File: config.mk
export PLATFORM = ihp-sg13g2
export DESIGN_NAME = instr_fetch_unit
export DESIGN_NICKNAME = d
export VERILOG_FILES = /design/src/rtl/uaz8_pkg.sv /design/src/rtl/instr_fetch_unit.sv
export SDC_FILE = /design/constraint.sdc
export NUM_CORES = 1
export LEC_CHECK = 0
export ABC_AREA = 1
export BUFFER_PORTS_ARGS = -buffer_cell sg13g2_buf_4
export CAP_MARGIN = 0
export CELL_PAD_IN_SITES_DETAIL_PLACEMENT = 1
export CELL_PAD_IN_SITES_GLOBAL_PLACEMENT = 1
export CORE_ASPECT_RATIO = 1.4
export CORE_MARGIN = 24
export CORE_UTILIZATION = 30
export CTS_CLUSTER_DIAMETER = 30
export CTS_CLUSTER_SIZE = 6
export DETAILED_ROUTE_END_ITERATION = 6
export PLACE_DENSITY_LB_ADDON = 0.05
export SYNTH_ARGS = -nofsm -noshare
export SYNTH_HDL_FRONTEND = slang
export SYNTH_SLANG_ARGS = --single-unit
File: constraint.sdc
create_clock -name i_Clk -period 2.8 [get_ports i_Clk]
set_clock_uncertainty 0.2 [all_clocks]
set_input_delay 0.42 -clock i_Clk [delete_from_list [all_inputs] [get_ports i_Clk]]
set_output_delay 0.42 -clock i_Clk [all_outputs]
set_load 0.005 [all_outputs]
File: src/rtl/uaz8_pkg.sv
// Shared definitions for the MicroUAZ8 core: bus widths, reset vector and
// the fetch-stage state encoding.
package uaz8_pkg;

    // Program memory address width (also the program counter width).
    localparam int UAZ8_ADDR_W = 8;

    // Instruction byte width.
    localparam int UAZ8_DATA_W = 8;

    // Program counter value after reset.
    localparam logic [UAZ8_ADDR_W-1:0] UAZ8_RESET_VEC = 8'h00;

    // Fetch stage states:
    //   IDLE  - one cycle after reset before the first request goes out
    //   FETCH - request outstanding, waiting for the memory acknowledge
    //   ISSUE - instruction register holds an unconsumed instruction
    typedef enum logic [1:0] {
        IDLE  = 2'd0,
        FETCH = 2'd1,
        ISSUE = 2'd2
    } fetch_state_e;

endpackage : uaz8_pkg

File: src/rtl/instr_fetch_unit.sv
// Fetch stage of the MicroUAZ8 core. Owns the program counter, runs the
// req/ack handshake towards program memory and presents one instruction
// at a time to Num_Inm and the decoder. A jump redirects the PC and drops
// whatever is in flight or held. Every output comes straight from a flop.
module instr_fetch_unit
    import uaz8_pkg::*;
#(
    parameter int                ADDR_W    = UAZ8_ADDR_W,
    parameter int                DATA_W    = UAZ8_DATA_W,
    parameter logic [ADDR_W-1:0] RESET_VEC = UAZ8_RESET_VEC
) (
    input  logic              i_Clk,
    input  logic              i_Rst_n,
    output logic [ADDR_W-1:0] o_Pmem_Addr,
    output logic              o_Pmem_Req,
    input  logic              i_Pmem_Ack,
    input  logic [DATA_W-1:0] i_Pmem_Data,
    input  logic              i_Stall,
    input  logic              i_Jump,
    input  logic [ADDR_W-1:0] i_Jump_Addr,
    output logic [DATA_W-1:0] o_Instruction,
    output logic              o_Instr_Valid,
    output logic [ADDR_W-1:0] o_Instr_Addr
);

    // Next sequential PC; the natural ADDR_W-bit overflow gives the
    // required wrap from all-ones back to zero.
    function automatic logic [ADDR_W-1:0] pc_inc(input logic [ADDR_W-1:0] pc);
        return pc + {{(ADDR_W-1){1'b0}}, 1'b1};
    endfunction

    fetch_state_e      state_q, state_d;
    logic [ADDR_W-1:0] pc_q,    pc_d;
    logic [ADDR_W-1:0] addr_q,  addr_d;
    logic              req_q,   req_d;
    logic [DATA_W-1:0] instr_q, instr_d;
    logic              valid_q, valid_d;
    logic [ADDR_W-1:0] iaddr_q, iaddr_d;

    // Data only counts while our own request is up; a stray ack is ignored.
    logic              mem_hit;
    assign mem_hit = req_q && i_Pmem_Ack;

    // Next-state and next-output logic; a jump overrides stall and ack.
    always_comb begin
        state_d = state_q;
        pc_d    = pc_q;
        addr_d  = addr_q;
        req_d   = req_q;
        instr_d = instr_q;
        valid_d = valid_q;
        iaddr_d = iaddr_q;

        if (i_Jump) begin
            // Redirect: flush any held instruction, discard any data
            // returning this cycle and (re)issue the request at the target.
            pc_d    = i_Jump_Addr;
            addr_d  = i_Jump_Addr;
            req_d   = 1'b1;
            valid_d = 1'b0;
            state_d = FETCH;
        end else begin
            unique case (state_q)
                IDLE: begin
                    req_d   = 1'b1;
                    addr_d  = pc_q;
                    state_d = FETCH;
                end
                FETCH: begin
                    // Request and address stay put until memory answers.
                    if (mem_hit) begin
                        instr_d = i_Pmem_Data;
                        iaddr_d = pc_q;
                        valid_d = 1'b1;
                        pc_d    = pc_inc(pc_q);
                        req_d   = 1'b0;
                        state_d = ISSUE;
                    end
                end
                ISSUE: begin
                    // Decoder takes the instruction when it is not stalling.
                    if (!i_Stall) begin
                        valid_d = 1'b0;
                        req_d   = 1'b1;
                        addr_d  = pc_q;
                        state_d = FETCH;
                    end
                end
                default: begin
                    state_d = IDLE;
                    req_d   = 1'b0;
                    valid_d = 1'b0;
                end
            endcase
        end
    end

    // State and output registers with asynchronous active-low reset.
    always_ff @(posedge i_Clk or negedge i_Rst_n) begin
        if (!i_Rst_n) begin
            state_q <= IDLE;
            pc_q    <= RESET_VEC;
            addr_q  <= RESET_VEC;
            req_q   <= 1'b0;
            instr_q <= '0;
            valid_q <= 1'b0;
            iaddr_q <= '0;
        end else begin
            state_q <= state_d;
            pc_q    <= pc_d;
            addr_q  <= addr_d;
            req_q   <= req_d;
            instr_q <= instr_d;
            valid_q <= valid_d;
            iaddr_q <= iaddr_d;
        end
    end

    assign o_Pmem_Addr   = addr_q;
    assign o_Pmem_Req    = req_q;
    assign o_Instruction = instr_q;
    assign o_Instr_Valid = valid_q;
    assign o_Instr_Addr  = iaddr_q;

endmodule : instr_fetch_unit

==> summary.txt, run 1 <==
Power
  – P per Cell Area: 355 nW/µm²
  – Static Leak: 353 nW
  – VDD IR-drop max: 3.26 mV

STA
  – Actual slew at the worst max-slew pin: 250 ps
  – Max-fanout violation count: 0
  – Final worst slack: 1290 ps
  – Final Setup Violations: 0
  – Total negative slack: 0 ps
  – Fin crit share: 0.541
  – Min cycle time layout: 1510 ps
  – Final hold vios: 0
  – RSZ-0062 raised after global routing: no
  – Max-slew headroom: 0.900
  – Fmax: 660 MHz
  – Final Slew Violations: 0

Critical path
  – Critical path origin: state_q[0]
  – WP data required: 2720 ps
  – WS Path Type: flip-flop to flip-flop
  – Worst path arrival time: 1430 ps
  – CP Launch Type: flip-flop
  – Reg-to-reg startpoint: state_q[0]
  – Worst-case reg-to-reg path depth: 5
  – Critical path fanouts, max: 8
  – Setup crit end kind: flip-flop

Job
  – Number of max-cap violations: 0

Floorplan
  – Die area: 21500 µm²
  – Starting density of the core: 0.309
  – Num ports: 47
  – Core Area: 9360 µm²
  – Die X-Extent: 131 µm
  – Cell Rows: 30
  – Tapcells: 0
  – Die Ht: 164 µm

Global routing
  – Grt total ovfl: 0
  – Largest net degree at the start of global routing: 9
  – Vias in the first global route: 1462
  – Initial antenna violation count: 0
  – First-pass GRT wire length: 10.1 mm
  – All-layer global routing usage: 0.0444

Clocking
  – CTS HTree Levels: 3
  – CTS Sinks: 35
  – TritonCTS buffer count: 9
  – Root Driver: buf_4
  – Clk buf depth: 2
  – Hold buffers post-CTS: 0
  – Latest clock arrival within the worst-skew pair: 230 ps
  – TritonCTS clock tree: built
  – Clock slew seen by the registers of the worst setup and hold paths: 50 ps
  – Post-CTS Resized: 0
  – Postcts setup bufs: 0

Finish
  – Final-stage net count: 246
  – Ratio of cells with drive above 1 in the final layout: 0.268
  – ANT cells: 0
  – Layout Cells excl Fill: 228
  – Layout overhead on the synthesized area: 28.8%

Synth
  – Synth Instances: 162
  – XOR/XNOR Fraction of Synth Area: 0
  – Compound-Gate Fraction of Synth Area: 0.0840
  – Simple-gate portion of the synthesized area: 0.196
  – Mapped Area: 2890 µm²
  – Ys Warns: 1
  – Post-Syn Nets: 183
  – Library cells used by synthesis: 20
  – Yosys reg bits: 35
  – Post-synthesis mux area share: 0.0765
  – Mapped Avg Cell Area: 17.9 µm²
  – Largest family of logic cells by synthesized area: simple AND/OR/NAND/NOR gates
  – Seq/Total Area, Yosys: 0.592

Detailed routing
  – Via Count: 1261
  – Final Routed Wirelength: 6.46 mm
  – Wire length per cell: 28.3 µm
  – Drt pass-1 iters: 4
  – Post-detailed-route DRC marker count: 0
  – Via density: 5.53
  – Antenna-violating nets left: 0
  – DRC marker count from the first detailed-route iteration: 37

Placement
  – Pre-CTS WS: 1010 ps
  – DP Wirelength: 5.20 mm
  – # port buffers: 46
  – Placer congestion estimate: 0.503
  – Placed cell count: 214

Worst hold path
  – Worst hold path type: flip-flop to flip-flop
  – Hold path depth: 2
  – Min-delay src: o_Instr_Addr[0]

Status
  – Status: finished clean
## final timing paths
check | end | slack (ps)
max in group asynchronous | o_Instruction[7] | 1650
worst max register to register | o_Instr_Addr[4] | 1290
worst max-delay path | o_Instr_Addr[4] | 1290
worst min-delay path | o_Instr_Addr[0] | 90
worst min register to register | o_Instr_Addr[0] | 90
min in group asynchronous | pc_q[4] | 210
## critical path: stages (launching register included)
cell and delay (ps):
dfrbpq_1 240, nand3_1 190, nor2_2 160, buf_1 200
buf_1 210, mux2_2 210
## through the flow
step                      hold WS, ps  power (mW)  cell area, µm²   util
after global placement           81.2        1.09            3570  0.381
after detailed placement         86.0        1.09            3570  0.381
after global routing              123        1.39            3730  0.398
after CTS                        97.7        1.34            3730  0.398
after floorplan                  73.5       0.933            2890      -
final                            90.3        1.32            3730  0.398
## per-layer routing
metal,part of all wire,global-route usage,vias up,wire (µm)
Metal1,-,-,695,-
Metal2,0.54,0.114,564,3470
Metal3,0.46,0.0696,2,2970
Metal4,0.0022,0,0,14
Metal5,0,0,-,0
## synthesized netlist by cell type
library cell / count / area (µm²)
inv_1: 12 / 65.3
nor2_2: 2 / 21.8
nor3_1: 1 / 9.07
nand3_1: 14 / 127
nor2_1: 18 / 131
nand2_2: 1 / 10.9
inv_4: 1 / 10.9
nand4_1: 1 / 10.9
mux2_2: 2 / 39.9
nor2b_1: 2 / 18.1
a21o_1: 2 / 25.4
buf_1: 1 / 7.26
nand2b_1: 3 / 27.2
o21ai_1: 10 / 90.7
buf_2: 2 / 18.1
nand2_1: 29 / 210
mux2_1: 10 / 181
buf_8: 2 / 47.2
a21oi_1: 14 / 127
dfrbpq_1: 35 / 1710
## layout by cell type (no fill, tap or decap)
master    netlist  final
buf_4           0     55
dfrbpq_1       35     35
nand2_1        29     29
nor2_1         18     18
inv_1          12     17
a21oi_1        14     14
nand3_1        14     14
buf_1           1     11
o21ai_1        10     10
mux2_1         10     10
nand2b_1        3      3
a21o_1          2      2
nor2b_1         2      2
nor2_2          2      2
mux2_2          2      2
inv_4           1      1
nor3_1          1      1
nand2_2         1      1
nand4_1         1      1
## cell type report
| type | instances | area (µm²) |
|---|---|---|
| Timing Repair Buffer | 57 | 748 |
| Clock inverter | 5 | 27.2 |
| Sequential cell | 35 | 1710 |
| Fill cell | 671 | 5640 |
| Clock buffer | 9 | 131 |
| Multi-Input combinational cell | 109 | 1030 |
| Inverter | 13 | 76.2 |
## sequential cells by signal (all words and copies together) (netlist names)
signal / count
o_Instr_Addr: 8
o_Instruction: 8
o_Pmem_Addr: 8
pc_q: 8
state_q: 2
o_Instr_Valid: 1
## power breakdown
| part | internal, mW | switching [mW] |
|---|---|---|
| clock network | 0.123 | 0.124 |
| logic | 0.143 | 0.0956 |
| registers | 0.799 | 0.0396 |
| total | 1.06 | 0.259 |
## cell families (layout without fill, tap and decap cells)
logic type | after synthesis | count (layout)
compound gates | 26 | 26
buf+inv | 18 | 84
flops | 35 | 35
mux | 12 | 12
simple gates | 71 | 71
(Power assumes the default switching activity.)
==> run 2: changes to the inputs <==
- clock period: 2.8 -> 1.5 ns (I/O delays scaled with it)
==> run 2 against run 1 <==
Clock power grew 88%. Largest cell class unchanged. Via count grew 8.7%. Sequential share of layout area shrank 2.4 points. Highest routed layer unchanged.
==> summary.txt, run 2 (synthesis gave the netlist of run 1 again) <==
Status
  – Status: finished clean

Critical path
  – Setup crit end kind: flip-flop
  – Worst path arrival time: 1270 ps (-160 ps)
  – CP Launch Type: input pin
  – WS Path Type: input pin to flip-flop
  – WP data required: 1410 ps (-1310 ps)
  – Critical path fanouts, max: 8 (unchanged)

STA
  – Max-fanout violation count: 0 (unchanged)
  – Final Slew Violations: 0 (unchanged)
  – Total negative slack: 0 ps (unchanged)
  – Actual slew at the worst max-slew pin: 232 ps (-18.4 ps)
  – Max-slew headroom: 0.907 (+0.00733)
  – Final Setup Violations: 0 (unchanged)
  – Final worst slack: 143 ps (-1140 ps)
  – Fin crit share: 0.904
  – Worst hold slack: 26.7 ps (-63.6 ps)
  – Min cycle time layout: 1360 ps
  – Fmax: 737 MHz
  – RSZ-0062 raised after global routing: no
  – Final hold vios: 0 (unchanged)

Placement
  – DP Wirelength: 5.36 mm (+3.0%)
  – # port buffers: 46 (unchanged)
  – Placed cell count: 219 (+2.3%)
  – Placer congestion estimate: 0.520 (+3.4%)
  – Pre-CTS WS: 130 ps (-882 ps)

Floorplan
  – Die area: 21500 µm² (unchanged)
  – Num ports: 47 (unchanged)
  – Die Ht: 164 µm (unchanged)
  – Starting density of the core: 0.309 (unchanged)
  – Tapcells: 0 (unchanged)
  – Cell Rows: 30 (unchanged)
  – Die X-Extent: 131 µm (unchanged)
  – Core Area: 9360 µm² (unchanged)

Finish
  – Most common cell after layout, fill and taps aside: buf_4
  – Ratio of cells with drive above 1 in the final layout: 0.267 (about the same)
  – Layout overhead on the synthesized area: 35.9%
  – Most frequent cells in the layout: buf_4 (55), dfrbpq_1 (35), nand2_1 (29), nor2_1 (18), inv_1 (17)
  – Fill cell count: 658 (-1.9%)
  – ANT cells: 0 (unchanged)
  – Final-stage net count: 261 (+6.1%)
  – Layout Cells excl Fill: 243 (+6.6%)

Worst hold path
  – Worst hold path type: input pin to flip-flop

Clocking
  – Root Driver: buf_4
  – Clk buf depth: 2 (unchanged)
  – TritonCTS clock tree: built
  – Clock slew seen by the registers of the worst setup and hold paths: 50 ps (about the same)
  – Latest clock arrival within the worst-skew pair: 230 ps (about the same)
  – CTS HTree Levels: 3 (unchanged)
  – TritonCTS buffer count: 9 (unchanged)
  – CTS Sinks: 35 (unchanged)

Power
  – Static Leak: 344 nW (-2.3%)
  – P per Cell Area: 635 nW/µm² (+79%)
  – VDD IR-drop max: 5.51 mV (+69%)

Detailed routing
  – Wire length per cell: 27.2 µm (-3.8%)
  – Antenna-violating nets left: 0 (unchanged)
  – Drt pass-1 iters: 4 (unchanged)
  – Final Routed Wirelength: 6.62 mm (+2.5%)
  – Post-detailed-route DRC marker count: 0 (unchanged)
  – Via Count: 1371 (+8.7%)
  – Via density: 5.64 (+2.0%)
  – DRC marker count from the first detailed-route iteration: 66 (+78%)

Global routing
  – Grt total ovfl: 0 (unchanged)
  – All-layer global routing usage: 0.0458 (+0.00141)
  – Initial antenna violation count: 0 (unchanged)
  – First-pass GRT wire length: 10.5 mm (+4.4%)
  – Largest net degree at the start of global routing: 9 (unchanged)
  – Vias in the first global route: 1562 (+6.8%)

Job
  – Number of max-cap violations: 0 (unchanged)
## run 2: critical path, stage by stage
cell and delay (ps):
dlygate4sd3_1 360, buf_4 80, a21o_1 120, nand2_1 70, buf_1 200, mux2_1 200
## run 2: path summary, 6_finish.rpt
check / startpoint / endpoint / slack (ps) / cells past startpoint
worst max register to register: state_q[0] / o_Instruction[0] / 180 / 4
min in group asynchronous: i_Rst_n / o_Pmem_Addr[6] / 370 / 2
worst max-delay path: i_Stall / o_Pmem_Addr[5] / 140 / 6
max in group asynchronous: i_Rst_n / o_Instr_Addr[0] / 430 / 3
worst min-delay path: i_Jump_Addr[6] / pc_q[6] / 30 / 3
worst min register to register: o_Instr_Addr[0] / o_Instr_Addr[0] / 100 / 2
## run 2: repair_timing
action                                  CTS  global route
endpoints found under the hold margin    10             1
setup buffers                             0             0
resized for setup                         0             0
hold buffers                              9             1
endpoints found under the setup margin    0             0
## run 2: final cells by class
class	instances	area (µm²)	area share
clock buffers	9	131	0.0332
multi-input cells	109	1030	0.262
clock inverters	5	27.2	0.00692
flip-flops and latches	35	1710	0.436
inverters	13	76.2	0.0194
repair buffers	72	954	0.243
## run 2: routing by layer
layer	global-route usage	up-vias	wire [µm]
Metal1	-	723	-
Metal4	0	0	35
Metal5	0	-	0
Metal2	0.118	641	3490
Metal3	0.0711	7	3090
## run 2: where the power goes
part / internal, mW / total [mW] / switching [mW]
logic: 0.285 / 0.464 / 0.179
clock network: 0.230 / 0.464 / 0.234
registers: 1.49 / 1.57 / 0.0768
## run 2: stage by stage
stage | power, mW | area, µm² | util
after CTS | 2.53 | 3920 | 0.418
final | 2.50 | 3930 | 0.420
after global routing | 2.63 | 3930 | 0.420
after global placement | 2.04 | 3610 | 0.386
after floorplan | 1.74 | 2890 | -
after detailed placement | 2.05 | 3610 | 0.386
==> run 3: changes to the inputs <==
- CORE_ASPECT_RATIO: 1.4 -> default
- CORE_UTILIZATION: 30 -> 40
==> run 3 against run 2 <==
Total power barely moved. Die area fell by 18%. Clock power fell by 2%. Core utilization rose by 16 points. Final area fell by 0.60%. Wire length fell by 0.95%. Critical endpoint is now o_Instruction[0]. Largest cell class unchanged. Sequential share of layout area rose by 0.26 points. Highest routed layer unchanged. Via count fell by 2.4%. Critical path type is now flip-flop to flip-flop. Combinational power rose by 0.9%.
==> summary.txt, run 3 (synthesis gave the netlist of run 1 again) <==
Status
  – Status: finished clean

Critical path
  – FF-to-FF End: o_Instruction[0]
  – Buf/Inv on CP: 1 (-2)
  – Reg-to-reg startpoint: state_q[0]
  – Critical path origin: state_q[0]
  – Setup crit end kind: flip-flop
  – Worst-path cell chain: nand3_1 > nor2_2 > buf_4 > mux2_2
  – WP data required: 1400 ps (about the same)
  – CP max-delay cell: dfrbpq_1
  – Cell depth of the worst setup path: 4 (-2)
  – Worst-case reg-to-reg path depth: 4 (unchanged)
  – Worst path arrival time: 1230 ps (-40 ps)
  – Worst Setup EP: o_Instruction[0]
  – Reg2Reg Setup Slack: 170 ps (about the same)
  – Max stage delay on crit path: 230 ps (-130 ps)
  – Crit-path leading delay family: simple AND/OR/NAND/NOR gates
  – WS Path Type: flip-flop to flip-flop
  – Critical path fanouts, max: 8 (unchanged)
  – CP Launch Type: flip-flop

Floorplan
  – Die Ht: 133 µm (-19%)
  – Num ports: 47 (unchanged)
  – Tapcells: 0 (unchanged)
  – Starting density of the core: 0.429 (+0.120)
  – Core Area: 6740 µm² (-28%)
  – Cell Rows: 21 (-30%)
  – Die X-Extent: 133 µm (+1.6%)
  – Die area: 17700 µm² (-18%)

Clocking
  – Root Driver: buf_4
  – Postcts setup bufs: 0 (unchanged)
  – CTS Sinks: 35 (unchanged)
  – TritonCTS clock tree: built
  – Latest clock arrival within the worst-skew pair: 220 ps (about the same)
  – Clk buf depth: 2 (unchanged)
  – Clock slew seen by the registers of the worst setup and hold paths: 40 ps (about the same)
  – CTS HTree Levels: 3 (unchanged)
  – TritonCTS buffer count: 9 (unchanged)

Power
  – VDD IR-drop max: 3.98 mV (-28%)
  – P per Cell Area: 638 nW/µm² (+0.52%)
  – Static Leak: 185 nW (-46%)

Placement
  – # port buffers: 46 (unchanged)
  – Placed cell area: 3590 µm² (-0.75%)
  – Placed cell count: 215 (-1.8%)
  – Placer congestion estimate: 0.492 (-5.4%)
  – DP Wirelength: 5.14 mm (-4.1%)

Detailed routing
  – Via Count: 1338 (-2.4%)
  – Wire length per cell: 27.4 µm (+0.71%)
  – Antenna-violating nets left: 0 (unchanged)
  – Drt pass-1 iters: 4 (unchanged)
  – Final Routed Wirelength: 6.56 mm (-0.95%)
  – Post-detailed-route DRC marker count: 0 (unchanged)
  – DRC marker count from the first detailed-route iteration: 53 (-20%)
  – Via density: 5.60 (-0.77%)

STA
  – Total negative slack: 0 ps (unchanged)
  – Final Slew Violations: 0 (unchanged)
  – RSZ-0062 raised after global routing: no
  – Min cycle time layout: 1330 ps (-30.4 ps)
  – Fin crit share: 0.884 (-0.0203)
  – Final hold vios: 0 (unchanged)
  – Fmax: 754 MHz (+2.3%)
  – Actual slew at the worst max-slew pin: 236 ps (+4.08 ps)
  – Max-slew headroom: 0.906 (-0.00163)
  – Max-fanout violation count: 0 (unchanged)
  – Final Setup Violations: 0 (unchanged)

Finish
  – Final core utilization: 0.580 (+0.160)
  – Layout Cells excl Fill: 239 (-1.6%)
  – Layout overhead on the synthesized area: 35.1%
  – Ratio of cells with drive above 1 in the final layout: 0.268 (+0.000293)
  – Most common cell after layout, fill and taps aside: buf_4
  – Final instance area: 3910 µm² (-0.60%)
  – Fill cell count: 431 (-34%)
  – Final-stage net count: 257 (-1.5%)
  – ANT cells: 0 (unchanged)
  – Most frequent cells in the layout: buf_4 (56), dfrbpq_1 (35), nand2_1 (28), nor2_1 (18), inv_1 (17)

Job
  – Number of max-cap violations: 0 (unchanged)

Global routing
  – Largest net degree at the start of global routing: 9 (unchanged)
  – Vias in the first global route: 1485 (-4.9%)
  – Initial antenna violation count: 0 (unchanged)
  – All-layer global routing usage: 0.0537 (+0.00793)
  – Grt total ovfl: 0 (unchanged)
  – First-pass GRT wire length: 10.2 mm (-3.4%)

Worst hold path
  – Worst hold path type: input pin to flip-flop
run 3: changes by cell type in the layout (fill, tap and decap cells not counted):
cell,previous run,this run
buf_2,4,1
nand2_1,29,28
nand2_2,1,2
buf_1,12,10
buf_4,55,56
run 3: per-stage QoR:
step                hold WS [ps]  power (mW)  worst slack (ps)
detailed placement          95.1        2.05               139
floorplan                   73.5        1.74               360
finish                      33.8        2.49               174
CTS                         3.47        2.52               112
global route                22.0        2.62              67.1
global placement            89.6        2.03               187
run 3: final cells by class:
class / instances / area, µm² / share of cell area
Clock inverter: 5 / 27.2 / 0.00696
Sequential cell: 35 / 1710 / 0.439
Inverter: 13 / 76.2 / 0.0195
Multi-Input combinational cell: 109 / 1030 / 0.265
Clock buffer: 9 / 131 / 0.0334
Timing Repair Buffer: 68 / 927 / 0.237
run 3: repair_timing:
action	4_1_cts	5_1_grt
gates resized for setup	0	1
hold buffers	8	2
hold endpoints to repair	8	4
endpoints found under the setup margin	0	1
run 3: worst register-to-register path: cells and delay by family, from the launching register on:
family,cells,stage delay [ps]
simple gates,2,410
buf+inv,1,190
mux,1,190
flops,1,230
run 3: how the worst min path moves through the flow:
stage	depth (start not counted)	end	startpoint	slack [ps]
3_5_place_dp	2	o_Instr_Addr[0]	o_Instr_Addr[0]	100
2_1_floorplan	2	o_Instr_Addr[0]	o_Instr_Addr[0]	70
5_1_grt	3	pc_q[6]	i_Jump_Addr[6]	20
6_report	3	pc_q[6]	i_Jump_Addr[6]	30
4_1_cts	1	o_Instruction[2]	i_Rst_n	3
3_3_place_gp	2	o_Instr_Addr[0]	o_Instr_Addr[0]	90
run 3: where the power goes:
group          switching (mW)  internal (mW)
combinational           0.185          0.283
sequential             0.0815           1.49
clock                   0.224          0.230
total                   0.490           2.00
run 3: routing by layer:
| layer | wire length [µm] | vias up | share of wire | GRT usage |
|---|---|---|---|---|
| Metal3 | 2670 | 14 | 0.41 | 0.0783 |
| Metal1 | - | 713 | - | - |
| Metal2 | 3840 | 611 | 0.58 | 0.144 |
| Metal5 | 0 | - | 0 | 0 |
| Metal4 | 54 | 0 | 0.0082 | 0 |
